`config.mk`:
```
export PLATFORM = asap7
export DESIGN_NAME = neorv32_wb_bridge_flat
export DESIGN_NICKNAME = d
export VERILOG_FILES = /design/src/rtl/neorv32_wb_bridge_if.sv /design/src/rtl/neorv32_wb_bridge.sv /design/src/flat_wrapper.sv
export SDC_FILE = /design/constraint.sdc
export NUM_CORES = 1
export LEC_CHECK = 0
export ABC_CLOCK_PERIOD_IN_PS = 316
export BUFFER_PORTS_ARGS = -buffer_cell BUFx2_ASAP7_75t_R
export CORE_ASPECT_RATIO = 0.5
export CORE_UTILIZATION = 40
export CORNER = TC
export DETAILED_ROUTE_END_ITERATION = 7
export HOLD_SLACK_MARGIN = 10.0
export PLACE_DENSITY = 0.71
export SYNTH_ARGS = -nofsm -noshare
export SYNTH_HDL_FRONTEND = slang
export SYNTH_SLANG_ARGS = --single-unit
```
`constraint.sdc`:
```
# times in ps, capacitances in fF
create_clock -name clk -period 316 [get_ports clk]
set_input_delay 63.2 -clock clk [delete_from_list [all_inputs] [get_ports clk]]
set_output_delay 63.2 -clock clk [all_outputs]
set_load 1 [all_outputs]
```
`src/rtl/neorv32_wb_bridge_if.sv`:
```
// Signal bundle between the NEORV32 CPU ports, the bridge and the Wishbone core bus.
// The bridge uses the slave modport; the driving side (CPU + memory model) uses master.
interface neorv32_wb_bridge_if;
    logic        ibus_stb_i;
    logic [31:0] ibus_addr_i;
    logic [31:0] ibus_rsp_data_o;
    logic        ibus_rsp_ack_o;
    logic        ibus_rsp_err_o;

    logic        dbus_stb_i;
    logic        dbus_rw_i;
    logic [31:0] dbus_addr_i;
    logic [3:0]  dbus_ben_i;
    logic [31:0] dbus_data_i;
    logic [31:0] dbus_rsp_data_o;
    logic        dbus_rsp_ack_o;
    logic        dbus_rsp_err_o;

    logic        core_cyc;
    logic        core_stb;
    logic        core_we;
    logic [3:0]  core_wstrb;
    logic [31:0] core_addr;
    logic [31:0] core_data_out;
    logic [31:0] core_data_in;
    logic        core_ack;

    modport slave (
        input  ibus_stb_i, ibus_addr_i,
        output ibus_rsp_data_o, ibus_rsp_ack_o, ibus_rsp_err_o,
        input  dbus_stb_i, dbus_rw_i, dbus_addr_i, dbus_ben_i, dbus_data_i,
        output dbus_rsp_data_o, dbus_rsp_ack_o, dbus_rsp_err_o,
        output core_cyc, core_stb, core_we, core_wstrb, core_addr, core_data_out,
        input  core_data_in, core_ack
    );

    modport master (
        output ibus_stb_i, ibus_addr_i,
        input  ibus_rsp_data_o, ibus_rsp_ack_o, ibus_rsp_err_o,
        output dbus_stb_i, dbus_rw_i, dbus_addr_i, dbus_ben_i, dbus_data_i,
        input  dbus_rsp_data_o, dbus_rsp_ack_o, dbus_rsp_err_o,
        input  core_cyc, core_stb, core_we, core_wstrb, core_addr, core_data_out,
        output core_data_in, core_ack
    );
endinterface

```
`src/rtl/neorv32_wb_bridge.sv`:
```
// Merges the NEORV32 instruction and data request ports onto one Wishbone-classic bus,
// round-robin arbitrated, one cycle at a time, with an ack-timeout that answers with err.
module neorv32_wb_bridge #(
    parameter int TIMEOUT_CYCLES = 255
) (
    input  logic                      clk,
    input  logic                      rst,
    neorv32_wb_bridge_if.slave        io_bus
);
    typedef enum logic {
        S_IDLE = 1'b0,
        S_BUS  = 1'b1
    } state_t;

    state_t      r_state;
    state_t      w_stateNext;

    logic        r_iPend;
    logic [31:0] r_iAddr;
    logic        r_dPend;
    logic        r_dRw;
    logic [31:0] r_dAddr;
    logic [3:0]  r_dBen;
    logic [31:0] r_dData;

    // Last-granted port; also identifies the owner of the active cycle while in S_BUS.
    logic        r_lastGrantD;
    logic [31:0] r_cnt;

    logic        r_we;
    logic [3:0]  r_wstrb;
    logic [31:0] r_addr;
    logic [31:0] r_dataOut;

    logic        r_iAck;
    logic        r_iErr;
    logic [31:0] r_iRspData;
    logic        r_dAck;
    logic        r_dErr;
    logic [31:0] r_dRspData;

    logic        w_iCap;
    logic        w_dCap;
    logic        w_iReq;
    logic        w_dReq;
    logic [31:0] w_iAddr;
    logic        w_dRw;
    logic [31:0] w_dAddr;
    logic [3:0]  w_dBen;
    logic [31:0] w_dData;
    logic        w_timeoutHit;
    logic        w_grant;
    logic        w_grantD;
    logic        w_done;
    logic        w_timeout;
    logic        w_finish;

    assign w_iCap = io_bus.ibus_stb_i & ~r_iPend;
    assign w_dCap = io_bus.dbus_stb_i & ~r_dPend;
    assign w_iReq = r_iPend | w_iCap;
    assign w_dReq = r_dPend | w_dCap;

    // A strobe arriving while idle is granted on the same edge, so bypass the latches.
    assign w_iAddr = r_iPend ? r_iAddr : io_bus.ibus_addr_i;
    assign w_dRw   = r_dPend ? r_dRw   : io_bus.dbus_rw_i;
    assign w_dAddr = r_dPend ? r_dAddr : io_bus.dbus_addr_i;
    assign w_dBen  = r_dPend ? r_dBen  : io_bus.dbus_ben_i;
    assign w_dData = r_dPend ? r_dData : io_bus.dbus_data_i;

    assign w_timeoutHit = (TIMEOUT_CYCLES != 0) && (r_cnt == 32'(TIMEOUT_CYCLES));
    assign w_finish     = w_done | w_timeout;

    always_comb begin
        w_stateNext = r_state;
        w_grant     = 1'b0;
        w_grantD    = r_lastGrantD;
        w_done      = 1'b0;
        w_timeout   = 1'b0;
        case (r_state)
            S_IDLE: begin
                if (w_iReq || w_dReq) begin
                    w_grant     = 1'b1;
                    w_grantD    = (w_iReq && w_dReq) ? ~r_lastGrantD : w_dReq;
                    w_stateNext = S_BUS;
                end
            end
            S_BUS: begin
                if (io_bus.core_ack) begin
                    w_done      = 1'b1;
                    w_stateNext = S_IDLE;
                end else if (w_timeoutHit) begin
                    w_timeout   = 1'b1;
                    w_stateNext = S_IDLE;
                end
            end
            default: w_stateNext = S_IDLE;
        endcase
    end

    always_ff @(posedge clk) begin
        if (rst) begin
            r_state <= S_IDLE;
        end else begin
            r_state <= w_stateNext;
        end
    end

    always_ff @(posedge clk) begin
        if (rst) begin
            r_iPend      <= 1'b0;
            r_iAddr      <= '0;
            r_dPend      <= 1'b0;
            r_dRw        <= 1'b0;
            r_dAddr      <= '0;
            r_dBen       <= '0;
            r_dData      <= '0;
            r_lastGrantD <= 1'b1;
            r_cnt        <= '0;
            r_we         <= 1'b0;
            r_wstrb      <= '0;
            r_addr       <= '0;
            r_dataOut    <= '0;
            r_iAck       <= 1'b0;
            r_iErr       <= 1'b0;
            r_iRspData   <= '0;
            r_dAck       <= 1'b0;
            r_dErr       <= 1'b0;
            r_dRspData   <= '0;
        end else begin
            r_iAck <= 1'b0;
            r_iErr <= 1'b0;
            r_dAck <= 1'b0;
            r_dErr <= 1'b0;

            if (w_iCap) begin
                r_iPend <= 1'b1;
                r_iAddr <= io_bus.ibus_addr_i;
            end else if (w_finish && !r_lastGrantD) begin
                r_iPend <= 1'b0;
            end

            if (w_dCap) begin
                r_dPend <= 1'b1;
                r_dRw   <= io_bus.dbus_rw_i;
                r_dAddr <= io_bus.dbus_addr_i;
                r_dBen  <= io_bus.dbus_ben_i;
                r_dData <= io_bus.dbus_data_i;
            end else if (w_finish && r_lastGrantD) begin
                r_dPend <= 1'b0;
            end

            if (w_grant) begin
                r_lastGrantD <= w_grantD;
                r_cnt        <= '0;
                r_addr       <= w_grantD ? w_dAddr : w_iAddr;
                r_we         <= w_grantD & w_dRw;
                r_wstrb      <= (w_grantD && w_dRw) ? w_dBen : 4'b0000;
                r_dataOut    <= w_grantD ? w_dData : 32'h0;
            end else if (r_state == S_BUS && !w_finish) begin
                r_cnt <= r_cnt + 32'd1;
            end

            // Write acks leave the read-data register untouched.
            if (w_done) begin
                if (r_lastGrantD) begin
                    r_dAck <= 1'b1;
                    if (!r_we) begin
                        r_dRspData <= io_bus.core_data_in;
                    end
                end else begin
                    r_iAck     <= 1'b1;
                    r_iRspData <= io_bus.core_data_in;
                end
            end else if (w_timeout) begin
                if (r_lastGrantD) begin
                    r_dErr     <= 1'b1;
                    r_dRspData <= '0;
                end else begin
                    r_iErr     <= 1'b1;
                    r_iRspData <= '0;
                end
            end
        end
    end

    assign io_bus.core_cyc        = (r_state == S_BUS);
    assign io_bus.core_stb        = (r_state == S_BUS);
    assign io_bus.core_we         = r_we;
    assign io_bus.core_wstrb      = r_wstrb;
    assign io_bus.core_addr       = r_addr;
    assign io_bus.core_data_out   = r_dataOut;

    assign io_bus.ibus_rsp_ack_o  = r_iAck;
    assign io_bus.ibus_rsp_err_o  = r_iErr;
    assign io_bus.ibus_rsp_data_o = r_iRspData;
    assign io_bus.dbus_rsp_ack_o  = r_dAck;
    assign io_bus.dbus_rsp_err_o  = r_dErr;
    assign io_bus.dbus_rsp_data_o = r_dRspData;
endmodule

```
`src/flat_wrapper.sv`:
```
// flat-port wrapper written by rule: the top's interface ports become plain ports
module neorv32_wb_bridge_flat 
#(
    parameter int TIMEOUT_CYCLES = 255
)
  (clk, rst, io_bus_ibus_stb_i, io_bus_ibus_addr_i, io_bus_ibus_rsp_data_o, io_bus_ibus_rsp_ack_o, io_bus_ibus_rsp_err_o, io_bus_dbus_stb_i, io_bus_dbus_rw_i, io_bus_dbus_addr_i, io_bus_dbus_ben_i, io_bus_dbus_data_i, io_bus_dbus_rsp_data_o, io_bus_dbus_rsp_ack_o, io_bus_dbus_rsp_err_o, io_bus_core_cyc, io_bus_core_stb, io_bus_core_we, io_bus_core_wstrb, io_bus_core_addr, io_bus_core_data_out, io_bus_core_data_in, io_bus_core_ack);
  neorv32_wb_bridge_if io_bus_i ();
  input  logic clk;
  input  logic rst;
  input wire logic [$bits(io_bus_i.ibus_stb_i)-1:0] io_bus_ibus_stb_i;
  input wire logic [$bits(io_bus_i.ibus_addr_i)-1:0] io_bus_ibus_addr_i;
  output wire logic [$bits(io_bus_i.ibus_rsp_data_o)-1:0] io_bus_ibus_rsp_data_o;
  output wire logic [$bits(io_bus_i.ibus_rsp_ack_o)-1:0] io_bus_ibus_rsp_ack_o;
  output wire logic [$bits(io_bus_i.ibus_rsp_err_o)-1:0] io_bus_ibus_rsp_err_o;
  input wire logic [$bits(io_bus_i.dbus_stb_i)-1:0] io_bus_dbus_stb_i;
  input wire logic [$bits(io_bus_i.dbus_rw_i)-1:0] io_bus_dbus_rw_i;
  input wire logic [$bits(io_bus_i.dbus_addr_i)-1:0] io_bus_dbus_addr_i;
  input wire logic [$bits(io_bus_i.dbus_ben_i)-1:0] io_bus_dbus_ben_i;
  input wire logic [$bits(io_bus_i.dbus_data_i)-1:0] io_bus_dbus_data_i;
  output wire logic [$bits(io_bus_i.dbus_rsp_data_o)-1:0] io_bus_dbus_rsp_data_o;
  output wire logic [$bits(io_bus_i.dbus_rsp_ack_o)-1:0] io_bus_dbus_rsp_ack_o;
  output wire logic [$bits(io_bus_i.dbus_rsp_err_o)-1:0] io_bus_dbus_rsp_err_o;
  output wire logic [$bits(io_bus_i.core_cyc)-1:0] io_bus_core_cyc;
  output wire logic [$bits(io_bus_i.core_stb)-1:0] io_bus_core_stb;
  output wire logic [$bits(io_bus_i.core_we)-1:0] io_bus_core_we;
  output wire logic [$bits(io_bus_i.core_wstrb)-1:0] io_bus_core_wstrb;
  output wire logic [$bits(io_bus_i.core_addr)-1:0] io_bus_core_addr;
  output wire logic [$bits(io_bus_i.core_data_out)-1:0] io_bus_core_data_out;
  input wire logic [$bits(io_bus_i.core_data_in)-1:0] io_bus_core_data_in;
  input wire logic [$bits(io_bus_i.core_ack)-1:0] io_bus_core_ack;
  assign io_bus_i.ibus_stb_i = io_bus_ibus_stb_i;
  assign io_bus_i.ibus_addr_i = io_bus_ibus_addr_i;
  assign io_bus_ibus_rsp_data_o = io_bus_i.ibus_rsp_data_o;
  assign io_bus_ibus_rsp_ack_o = io_bus_i.ibus_rsp_ack_o;
  assign io_bus_ibus_rsp_err_o = io_bus_i.ibus_rsp_err_o;
  assign io_bus_i.dbus_stb_i = io_bus_dbus_stb_i;
  assign io_bus_i.dbus_rw_i = io_bus_dbus_rw_i;
  assign io_bus_i.dbus_addr_i = io_bus_dbus_addr_i;
  assign io_bus_i.dbus_ben_i = io_bus_dbus_ben_i;
  assign io_bus_i.dbus_data_i = io_bus_dbus_data_i;
  assign io_bus_dbus_rsp_data_o = io_bus_i.dbus_rsp_data_o;
  assign io_bus_dbus_rsp_ack_o = io_bus_i.dbus_rsp_ack_o;
  assign io_bus_dbus_rsp_err_o = io_bus_i.dbus_rsp_err_o;
  assign io_bus_core_cyc = io_bus_i.core_cyc;
  assign io_bus_core_stb = io_bus_i.core_stb;
  assign io_bus_core_we = io_bus_i.core_we;
  assign io_bus_core_wstrb = io_bus_i.core_wstrb;
  assign io_bus_core_addr = io_bus_i.core_addr;
  assign io_bus_core_data_out = io_bus_i.core_data_out;
  assign io_bus_i.core_data_in = io_bus_core_data_in;
  assign io_bus_i.core_ack = io_bus_core_ack;
  neorv32_wb_bridge #(.TIMEOUT_CYCLES(TIMEOUT_CYCLES)) u_core (.clk(clk), .rst(rst), .io_bus(io_bus_i));
endmodule
```
# After elaboration in Yosys (flattened, before gate mapping)

Cells that the tools add are included.

Flip-flop bits (word level): 274
Logic and storage cells: 87

Add/subtract/negate cells: 1
Equal/unequal tests: 2
Muxes and demuxes: 36
Bitwise operators: 12
Reduce and logical (&&, ||, !) cells: 16

Operator list:

| cell                    | count |
|---|---|
| $mux W32                | 14 |
| $add A32 B1 Y32 const B | 1 |
| $eq A32 B8 Y1 const B   | 1 |
| $mux W1                 | 19 |
| $mux W4                 | 2 |
| $not A1 Y1              | 6 |
| $reduce_bool A2 Y1      | 3 |
| $logic_and A1 B1 Y1     | 5 |
| $reduce_or A2 Y1        | 2 |
| $and A1 B1 Y1           | 3 |
| $or A1 B1 Y1            | 3 |
| $reduce_and A3 Y1       | 1 |
| $reduce_or A3 Y1        | 1 |
| $logic_not A1 Y1        | 2 |
| $ne A2 B2 Y1 const B    | 1 |
| $pmux W1 S2             | 1 |
| $reduce_and A2 Y1       | 1 |
| $logic_or A1 B1 Y1      | 1 |

# Logic depth before layout (Yosys ltp)

Gate-level depths: netlist of the first run.

Depth in word-level cells: 9
Mapped depth: 8
Depth with buffers taken out: 5

# Worst setup path after synthesis of the first run

OpenSTA, ideal clock, no wires.

Path kind: register -> register
Start: reg u_core.r_cnt[5]
End: reg u_core.r_cnt[31]
Data arrival time: 283.2 ps
Data required time: 295.7 ps
Slack: 12.5 ps
Cell stages (with the launch flop): 8
Buffers on the path: 2
Period minus slack after synthesis: 303.5 ps
Path through: DFFHQNx1 > OR4x2 > OR3x1 > OR2x2 > BUFx6f > BUFx2 > OAI21x1 > AND3x1

Cells in the longest elaborated chain, start to end: 7

Ends and longest elaborated chain:

| item                     | RTL line                 | RTL |
|---|---|---|
| start: declaration       | neorv32_wb_bridge.sv:28  | `logic [31:0] r_cnt;` |
| start signal: assignment | neorv32_wb_bridge.sv:160 | `r_cnt <= r_cnt + 32'd1;` |
| $eq A32 B8 Y1            | neorv32_wb_bridge.sv:70  | `assign w_timeoutHit = (TIMEOUT_CYCLES != 0) && (r_cnt == 32'(TIMEOUT_CYCLES));` |
| $mux W1                  | neorv32_wb_bridge.sv:91  | `end else if (w_timeoutHit) begin` |
| $mux W1                  | neorv32_wb_bridge.sv:88  | `if (io_bus.core_ack) begin` |
| $mux W1                  | neorv32_wb_bridge.sv:79  | `case (r_state)` |
| $or A1 B1 Y1             | neorv32_wb_bridge.sv:71  | `assign w_finish = w_done \| w_timeout;` |
| $logic_not A1 Y1         | neorv32_wb_bridge.sv:159 | `end else if (r_state == S_BUS && !w_finish) begin` |
| $logic_and A1 B1 Y1      | neorv32_wb_bridge.sv:159 |  |

Parallel ways exist; a longest one is shown, timed or not.
A chain may end at the register's enable or synchronous reset.

# Worst setup path in the final report of the first run

Start: reg u_core.r_cnt[5]
End: reg u_core.r_dRspData[23] (netlist: u_core.io_bus.dbus_rsp_data_o[23])

Cells in the longest elaborated chain, start to end: 6

Ends and longest elaborated chain:

| item                         | RTL line                 | RTL |
|---|---|---|
| $eq A32 B8 Y1                | neorv32_wb_bridge.sv:70  |  |
| $mux W1                      | neorv32_wb_bridge.sv:91  |  |
| $mux W1                      | neorv32_wb_bridge.sv:88  |  |
| $mux W1                      | neorv32_wb_bridge.sv:79  |  |
| $reduce_bool A2 Y1 (no line) | --                       |  |
| $reduce_and A3 Y1 (no line)  | --                       |  |
| end signal: assignment       | neorv32_wb_bridge.sv:168 | `r_dRspData <= io_bus.core_data_in;` |
| end: declaration             | neorv32_wb_bridge.sv:40  | `logic [31:0] r_dRspData;` |

No other way between the ends.

==> reports/summary.json, run 1 <==
{
  "fin_util": {"value": 48.8, "unit": "%"},
  "initial_core_utilization": {"value": 40.9, "unit": "%"},
  "worst_hold_check_path_type": {"value": "input port to flop"},
  "avgRoutedWirePerCell": {"value": 2.28, "unit": "um"},
  "layout_min_cycle_time": {"value": 309, "unit": "ps"},
  "highest_count_cells_in_the_layout_ignoring_fill_and_taps": {"value": "BUFx2_ASAP7_75t_R, DFFHQNx1_ASAP7_75t_R, OA211x2_ASAP7_75t_R, NAND2x1_ASAP7_75t_R, AO21x1_ASAP7_75t_R"},
  "tritoncts_buffers": {"value": 15},
  "design_power_total": {"value": 2410, "unit": "uW"},
  "fin_crit_sh": {"value": 97.9, "unit": "%"},
  "worstMarginPinSlew": {"value": 208, "unit": "ps"},
  "run_status": {"value": "complete, no violations"},
  "ys_types": {"value": 28},
  "peakVddDrop": {"value": 4590, "unit": "uV"},
  "ys_ff_latch": {"value": 274},
  "final_cell_count_no_fill": {"value": 1898},
  "stdcell_area": {"value": 219, "unit": "um2"},
  "cp_slowest_cell": {"value": "DFFHQNx1_ASAP7_75t_R"},
  "setup_slack_reg_to_reg": {"value": 7, "unit": "ps"},
  "fmaxAchievable": {"value": 3.23, "unit": "GHz"},
  "switching_share": {"value": 26.5, "unit": "%"},
  "crit-reg2reg-capture": {"value": "u_core.io_bus.dbus_rsp_data_o[23]"},
  "startpoint_type": {"value": "flop"},
  "drt_pass_1_iters": {"value": 4},
  "route.vias.total": {"value": 14300},
  "grt_first_pass_wirelength": {"value": 6.61, "unit": "mm"},
  "placement.cell_area": {"value": 204, "unit": "um2"},
  "rsz0062_at_grt": {"value": "no"},
  "synth_cells": {"value": 1410},
  "floorplan.die.height": {"value": 17.1, "unit": "um"},
  "leakage": {"value": 0.198, "unit": "uW"},
  "timing.critical_path.from": {"value": "u_core.r_cnt[5]"},
  "syn-cell-area": {"value": 183, "unit": "um2"},
  "fillCellCount": {"value": 2211},
  "setup-tns-final": {"value": 0, "unit": "ps"},
  "coreArea": {"value": 449, "unit": "um2"},
  "drv_cap": {"value": 0},
  "first_global_vias": {"value": 12700},
  "seq_area_frac_synth": {"value": 43.5, "unit": "%"},
  "diodes": {"value": 0},
  "clk_latency": {"value": 84, "unit": "ps"},
  "final-hold-violation-count": {"value": 0},
  "initialDrtViolationCount": {"value": 370},
  "die_x": {"value": 32.3, "unit": "um"},
  "boundary_pin_count": {"value": 277},
  "pwr-share-comb": {"value": 21.4, "unit": "%"},
  "dp.cells": {"value": 1751},
  "dieArea": {"value": 554, "unit": "um2"},
  "critical_path_arrival": {"value": 386, "unit": "ps"},
  "clk_pin_slew_worst_paths": {"value": 17, "unit": "ps"},
  "finalClockSkew": {"value": 7.24, "unit": "ps"},
  "cts_max_level": {"value": 1},
  "drive_gt1_share": {"value": 45.2, "unit": "%"},
  "end_kind": {"value": "flop"},
  "clock_tree_from_tritoncts": {"value": "done"},
  "power.net_switching": {"value": 640, "unit": "uW"},
  "cellInternalPower": {"value": 1770, "unit": "uW"},
  "syn_avg_cell_area": {"value": 0.130, "unit": "um2"},
  "crit_family": {"value": "simple AND/OR/NAND/NOR gates"},
  "clockPowerShare": {"value": 30.5, "unit": "%"},
  "yosys_warnings": {"value": 1},
  "hold_depth": {"value": 2},
  "floorplan.rows": {"value": 55},
  "worst_stage_delay_on_the_critical_path": {"value": 68, "unit": "ps"},
  "drt-vias-per-instance": {"value": 7.52},
  "remaining_drc_errors": {"value": 0},
  "max_transition_viols_final": {"value": 0},
  "clock_sinks": {"value": 274},
  "io_buffers": {"value": 276},
  "rr_startpoint": {"value": "u_core.r_cnt[5]"},
  "timing_worst_setup_path_type": {"value": "flop to flop"},
  "clock_root_cell": {"value": "BUFx8_ASAP7_75t_R"},
  "worstSetupEndpoint": {"value": "u_core.io_bus.dbus_rsp_data_o[23]"},
  "post-dp-hpwl": {"value": 2.96, "unit": "mm"},
  "timing.critical_path.fanout_max": {"value": 16},
  "routabilityCongestion": {"value": 0.555},
  "req_time_crit_path": {"value": 393, "unit": "ps"},
  "ff2ff_path_depth": {"value": 5},
  "p_per_area": {"value": 11000, "unit": "mW/mm2"},
  "timing.slew.headroom": {"value": 34.9, "unit": "%"},
  "finish.net_count": {"value": 1891},
  "drt.antenna.violating_nets": {"value": 0},
  "clockBufferDepth": {"value": 3},
  "overflow": {"value": 0},
  "grt_start_max_net_pins": {"value": 139},
  "wirelength": {"value": 4.34, "unit": "mm"},
  "critical_path_buf_inv_count": {"value": 0},
  "layout-area-overhead-vs-synth": {"value": 19.5, "unit": "%"},
  "ordered_cell_list_for_the_critical_path": {"value": "OR4x2 -> OR2x2 -> OR5x1 -> AO22x2 -> AO32x1"},
  "power_frac_seq": {"value": 48.2, "unit": "%"},
  "mostFrequentLayoutCell": {"value": "BUFx2_ASAP7_75t_R"},
  "report.final.setup_viol": {"value": 0},
  "net_count_of_the_mapped_netlist": {"value": 1548},
  "grtUsageTotal": {"value": 9.08, "unit": "%"},
  "critical_path_cell_count": {"value": 5}
}
==> synth_stat cells, drive strengths merged <==
cell | number | share of area (%)
OA211 | 207 | 13
DFFHQN | 274 | 44
OR5 | 2 | 0.13
NAND2 | 183 | 8.7
OR3 | 21 | 1.0
INV | 152 | 3.6
OA21 | 77 | 4.3
OAI21 | 18 | 1.1
AND2 | 9 | 0.43
OA31 | 1 | 0.12
AND5 | 2 | 0.13
OR4 | 16 | 0.90
AO31 | 4 | 0.51
AO22 | 1 | 0.079
AND3 | 17 | 0.81
AO32 | 32 | 2.0
AOI21 | 2 | 0.13
BUF | 128 | 5.3
AND4 | 8 | 0.44
XOR2 | 4 | 0.35
OAI22 | 36 | 2.9
OR2 | 9 | 0.43
NOR3 | 1 | 0.087
AO21 | 166 | 7.9
NOR2 | 40 | 1.9
==> flip-flops by register name, indices dropped and copies added, names as in the netlist, 4 cells and up <==
name	cells
u_core.io_bus.core_data_out	32
u_core.r_iAddr	32
u_core.r_dAddr	32
u_core.r_dData	32
u_core.r_dBen	4
u_core.io_bus.dbus_rsp_data_o	32
u_core.io_bus.ibus_rsp_data_o	32
u_core.io_bus.core_addr	32
u_core.r_cnt	32
u_core.io_bus.core_wstrb	4
==> timing repair <==
| action | CTS | global route |
|---|---|---|
| gates cloned | 1 | 0 |
| gates resized for setup | 2 | 3 |
| hold buffers | 55 | 66 |
| pin swaps | 2 | 2 |
| hold endpoints to repair | 55 | 66 |
| setup endpoints to repair | 32 | 65 |
| setup buffers | 0 | 1 |
==> layer usage <==
layer | wire length [um] | GRT usage (%)
M7 | 0 | 0
M6 | 0 | 0
M5 | 352 | 4.97
M4 | 295 | 2.01
M3 | 2160 | 18.4
M2 | 1530 | 19.0
==> power by group through the flow <==
| stage | registers (uW) | logic, uW | clock network (uW) |
|---|---|---|---|
| after floorplan | 1190 | 373 | 0 |
| after global placement | 1200 | 484 | 0 |
| after detailed placement | 1200 | 487 | 0 |
| after CTS | 1160 | 501 | 740 |
| after global routing | 1160 | 541 | 771 |
| final | 1160 | 515 | 735 |
==> stage by stage <==
stage	hold WS, ps	worst slack, ps
6_report	15.0	6.72
5_1_grt	9.64	0.124
4_1_cts	10.0	0.102
3_5_place_dp	51.7	-11.4
3_3_place_gp	51.7	-9.37
2_1_floorplan	50.5	12.5
==> area by class of cell <==
| type | count | area (um2) | share of cell area [%] |
|---|---|---|---|
| Clock buffer | 22 | 5.74 | 2.62 |
| Clock inverter | 2 | 0.146 | 0.0665 |
| Inverter | 152 | 6.69 | 3.05 |
| Multi-Input combinational cell | 857 | 87.4 | 39.9 |
| Sequential cell | 274 | 79.9 | 36.5 |
| Tap cell | 138 | 4.02 | 1.84 |
| Timing Repair Buffer | 453 | 35.2 | 16.1 |
==> worst min path at each step <==
stage,from,endpoint,slack (ps)
2_1_floorplan,u_core.io_bus.core_data_out[0],u_core.io_bus.core_data_out[0],50
3_3_place_gp,u_core.io_bus.core_data_out[4],u_core.io_bus.core_data_out[4],52
3_5_place_dp,u_core.io_bus.core_data_out[17],u_core.io_bus.core_data_out[17],52
4_1_cts,io_bus_dbus_data_i[2],u_core.r_dData[2],10
5_1_grt,io_bus_ibus_addr_i[14],u_core.r_iAddr[14],10
6_report,io_bus_ibus_addr_i[17],u_core.r_iAddr[17],15
==> cells by family (layout without fill, tap and decap cells) <==
kind of cell,after synthesis,count (layout),synth area share [%]
compound gates,544,545,32.2
simple gates,308,308,15.0
buf+inv,280,629,8.89
flops,274,274,43.5
xor+xnor,4,4,0.350
Note: power is estimated with default switching activity, not from simulation.
==> run 2: changes to the inputs <==
CELL_PAD_IN_SITES_DETAIL_PLACEMENT = 1   (was unset)
CELL_PAD_IN_SITES_GLOBAL_PLACEMENT = 2   (was unset)
CORE_UTILIZATION = 36   (was 40)
PLACE_DENSITY = 0.9   (was 0.71)
RECOVER_POWER = 25   (was unset)
==> run 2 against run 1 <==
  * Design area rose by 1.6%
  * Register-to-register slack about the same
  * First-iteration DRC count fell by 11%
  * Critical path type unchanged
  * Critical endpoint is now u_core.r_dAddr[17]
  * Highest routed layer unchanged
==> reports/summary.json, run 2 (synthesis gave the netlist of run 1 again) <==
{
  "clk_pin_slew_worst_paths": {"value": 19, "unit": "ps", "change": "was 17 ps"},
  "dieArea": {"value": 609, "unit": "um2", "change": "was 554 um2"},
  "rsz0062_at_grt": {"value": "no", "change": "unchanged"},
  "coreArea": {"value": 499, "unit": "um2", "change": "was 449 um2"},
  "req_time_crit_path": {"value": 385, "unit": "ps", "change": "was 393 ps"},
  "highest_count_cells_in_the_layout_ignoring_fill_and_taps": {"value": "BUFx2_ASAP7_75t_R, DFFHQNx1_ASAP7_75t_R, OA211x2_ASAP7_75t_R, NAND2x1_ASAP7_75t_R, AO21x1_ASAP7_75t_R", "change": "unchanged"},
  "m4RoutedLength": {"value": 265, "unit": "um", "change": "was 295 um"},
  "setup-tns-final": {"value": 0, "unit": "ps", "change": "unchanged"},
  "initialDrtViolationCount": {"value": 328, "change": "was 370"},
  "launch_instance_of_the_worst_min_delay_path": {"value": "io_bus_dbus_stb_i", "change": "was io_bus_ibus_addr_i[17]"},
  "critical_path_arrival": {"value": 378, "unit": "ps", "change": "was 386 ps"},
  "startpoint_type": {"value": "flop", "change": "unchanged"},
  "io_buffers": {"value": 276, "change": "unchanged"},
  "fin_crit_sh": {"value": 97.8, "unit": "%", "change": "was 97.9%"},
  "finalClockSkew": {"value": 8.73, "unit": "ps", "change": "was 7.24 ps"},
  "routed-wl-m3": {"value": 2.42, "unit": "mm", "change": "was 2.16 mm"},
  "clock_tree_from_tritoncts": {"value": "done", "change": "unchanged"},
  "remaining_drc_errors": {"value": 0, "change": "unchanged"},
  "clock_root_cell": {"value": "BUFx8_ASAP7_75t_R", "change": "unchanged"},
  "grt_first_pass_wirelength": {"value": 7.20, "unit": "mm", "change": "was 6.61 mm"},
  "finish.net_count": {"value": 1905, "change": "was 1891"},
  "stdcell_area": {"value": 223, "unit": "um2", "change": "was 219 um2"},
  "drv_cap": {"value": 0, "change": "unchanged"},
  "max_transition_viols_final": {"value": 0, "change": "unchanged"},
  "diodes": {"value": 0, "change": "unchanged"},
  "worst_hold_slack": {"value": 18.4, "unit": "ps", "change": "was 15.0 ps"},
  "fillCellCount": {"value": 3175, "change": "was 2211"},
  "peakVddDrop": {"value": 4770, "unit": "uV", "change": "was 4590 uV"},
  "initial_core_utilization": {"value": 36.8, "unit": "%", "change": "was 40.9%"},
  "worstMarginPinSlew": {"value": 236, "unit": "ps", "change": "was 208 ps"},
  "report.final.setup_viol": {"value": 0, "change": "unchanged"},
  "wirelength": {"value": 4.70, "unit": "mm", "change": "was 4.34 mm"},
  "boundary_pin_count": {"value": 277, "change": "unchanged"},
  "cts_max_level": {"value": 1, "change": "unchanged"},
  "overflow": {"value": 0, "change": "unchanged"},
  "timing.critical_path.from": {"value": "u_core.r_dPend", "change": "was u_core.r_cnt[5]"},
  "leakage": {"value": 0.203, "unit": "uW", "change": "was 0.198 uW"},
  "top_signal_layer_used": {"value": "M5", "change": "unchanged"},
  "run_status": {"value": "complete, no violations", "change": "unchanged"},
  "p_per_area": {"value": 11600, "unit": "mW/mm2", "change": "was 11000 mW/mm2"},
  "clk_latency": {"value": 87, "unit": "ps", "change": "was 84 ps"},
  "drt-vias-per-instance": {"value": 7.54, "change": "was 7.52"},
  "floorplan.rows": {"value": 58, "change": "was 55"},
  "worst_hold_check_path_type": {"value": "input port to flop", "change": "unchanged"},
  "detail_route.wirelength.m2": {"value": 1.70, "unit": "mm", "change": "was 1.53 mm"},
  "clockBufferDepth": {"value": 3, "change": "unchanged"},
  "drt_pass_1_iters": {"value": 4, "change": "unchanged"},
  "avgRoutedWirePerCell": {"value": 2.45, "unit": "um", "change": "was 2.28 um"},
  "routabilityCongestion": {"value": 0.552, "change": "was 0.555"},
  "drive_gt1_share": {"value": 45.8, "unit": "%", "change": "was 45.2%"},
  "tritoncts_buffers": {"value": 16, "change": "was 15"},
  "layout_min_cycle_time": {"value": 309, "unit": "ps", "change": "about the same"},
  "placement.cell_area": {"value": 205, "unit": "um2", "change": "was 204 um2"},
  "timing_worst_setup_path_type": {"value": "flop to flop", "change": "unchanged"},
  "timing.slew.headroom": {"value": 26.4, "unit": "%", "change": "was 34.9%"},
  "post-dp-hpwl": {"value": 3.22, "unit": "mm", "change": "was 2.96 mm"},
  "floorplan.die.height": {"value": 18.0, "unit": "um", "change": "was 17.1 um"},
  "grt_start_max_net_pins": {"value": 98, "change": "was 139"},
  "grtUsageTotal": {"value": 8.99, "unit": "%", "change": "was 9.08%"},
  "first_global_vias": {"value": 13900, "change": "was 12700"},
  "route.vias.total": {"value": 14500, "change": "was 14300"},
  "design_power_total": {"value": 2580, "unit": "uW", "change": "was 2410 uW"},
  "mostFrequentLayoutCell": {"value": "BUFx2_ASAP7_75t_R", "change": "unchanged"},
  "layout-area-overhead-vs-synth": {"value": 21.4, "unit": "%", "change": "was 19.5%"},
  "fmaxAchievable": {"value": 3.23, "unit": "GHz", "change": "about the same"},
  "end_kind": {"value": "flop", "change": "unchanged"},
  "timing.critical_path.fanout_max": {"value": 50, "change": "was 16"},
  "die_x": {"value": 33.9, "unit": "um", "change": "was 32.3 um"},
  "drt.antenna.violating_nets": {"value": 0, "change": "unchanged"},
  "rr_startpoint": {"value": "u_core.r_dPend", "change": "was u_core.r_cnt[5]"},
  "clock_sinks": {"value": 274, "change": "unchanged"},
  "final-hold-violation-count": {"value": 0, "change": "unchanged"}
}
[run 2: cell types whose count changed in the layout (fill, tap and decap cells not counted), sizes merged]
cell	previous run	this run
AO22	2	1
CKINVDC	0	2
BUF	475	492
INV	154	153
[run 2: what timing repair did]
item                       in CTS  in global routing
hold endpoints to repair      131                  4
gates resized for setup         0                  3
setup buffers                   0                  1
hold buffers                  130                  4
setup endpoints to repair       0                 22
[run 2: per-stage QoR]
stage               utilization [%]  setup WS, ps  std cells
global route                   44.7          1.61       1923
finish                         44.7          6.81       1923
global placement               41.1          11.9       1760
floorplan                         -          12.5       1410
CTS                            44.6          6.05       1918
detailed placement             41.1          9.85       1760
[run 2: where the power goes]
part           internal (uW)  switching [uW]
Combinational            272             252
Clock                    504             395
Sequential              1120            40.6
[run 2: worst max-delay path, stage by stage (launching register included)]
cell                  delay, ps
DFFHQNx2_ASAP7_75t_R         74
NAND2x1_ASAP7_75t_R          33
BUFx2_ASAP7_75t_R           107
OA211x2_ASAP7_75t_R          58
[run 2: worst paths after layout]
kind / to / slack (ps) / cells after the start
max: u_core.r_dAddr[17] / 7 / 3
min: u_core.r_dPend / 18 / 3
max reg2reg: u_core.r_dAddr[17] / 7 / 3
min reg2reg: u_core.io_bus.core_data_out[20] / 52 / 1
[run 2: cell type report]
| cell class | instances | area (um2) | share of cell area [%] |
|---|---|---|---|
| repair buffers | 467 | 36.4 | 16.4 |
| clock buffers | 25 | 7.32 | 3.28 |
| inverters | 152 | 6.69 | 3.00 |
| multi-input cells | 856 | 87.3 | 39.2 |
| flip-flops and latches | 274 | 79.9 | 35.9 |
| well taps | 146 | 4.26 | 1.91 |
| clock inverters | 3 | 0.875 | 0.393 |
[run 2: metal layers]
layer | track usage (%) | vias to the layer above
M7 | 0 | -
M5 | 3.25 | 0
M6 | 0 | 0
M4 | 1.66 | 296
M2 | 18.6 | 7928
M1 | - | 5628
M3 | 20.0 | 648
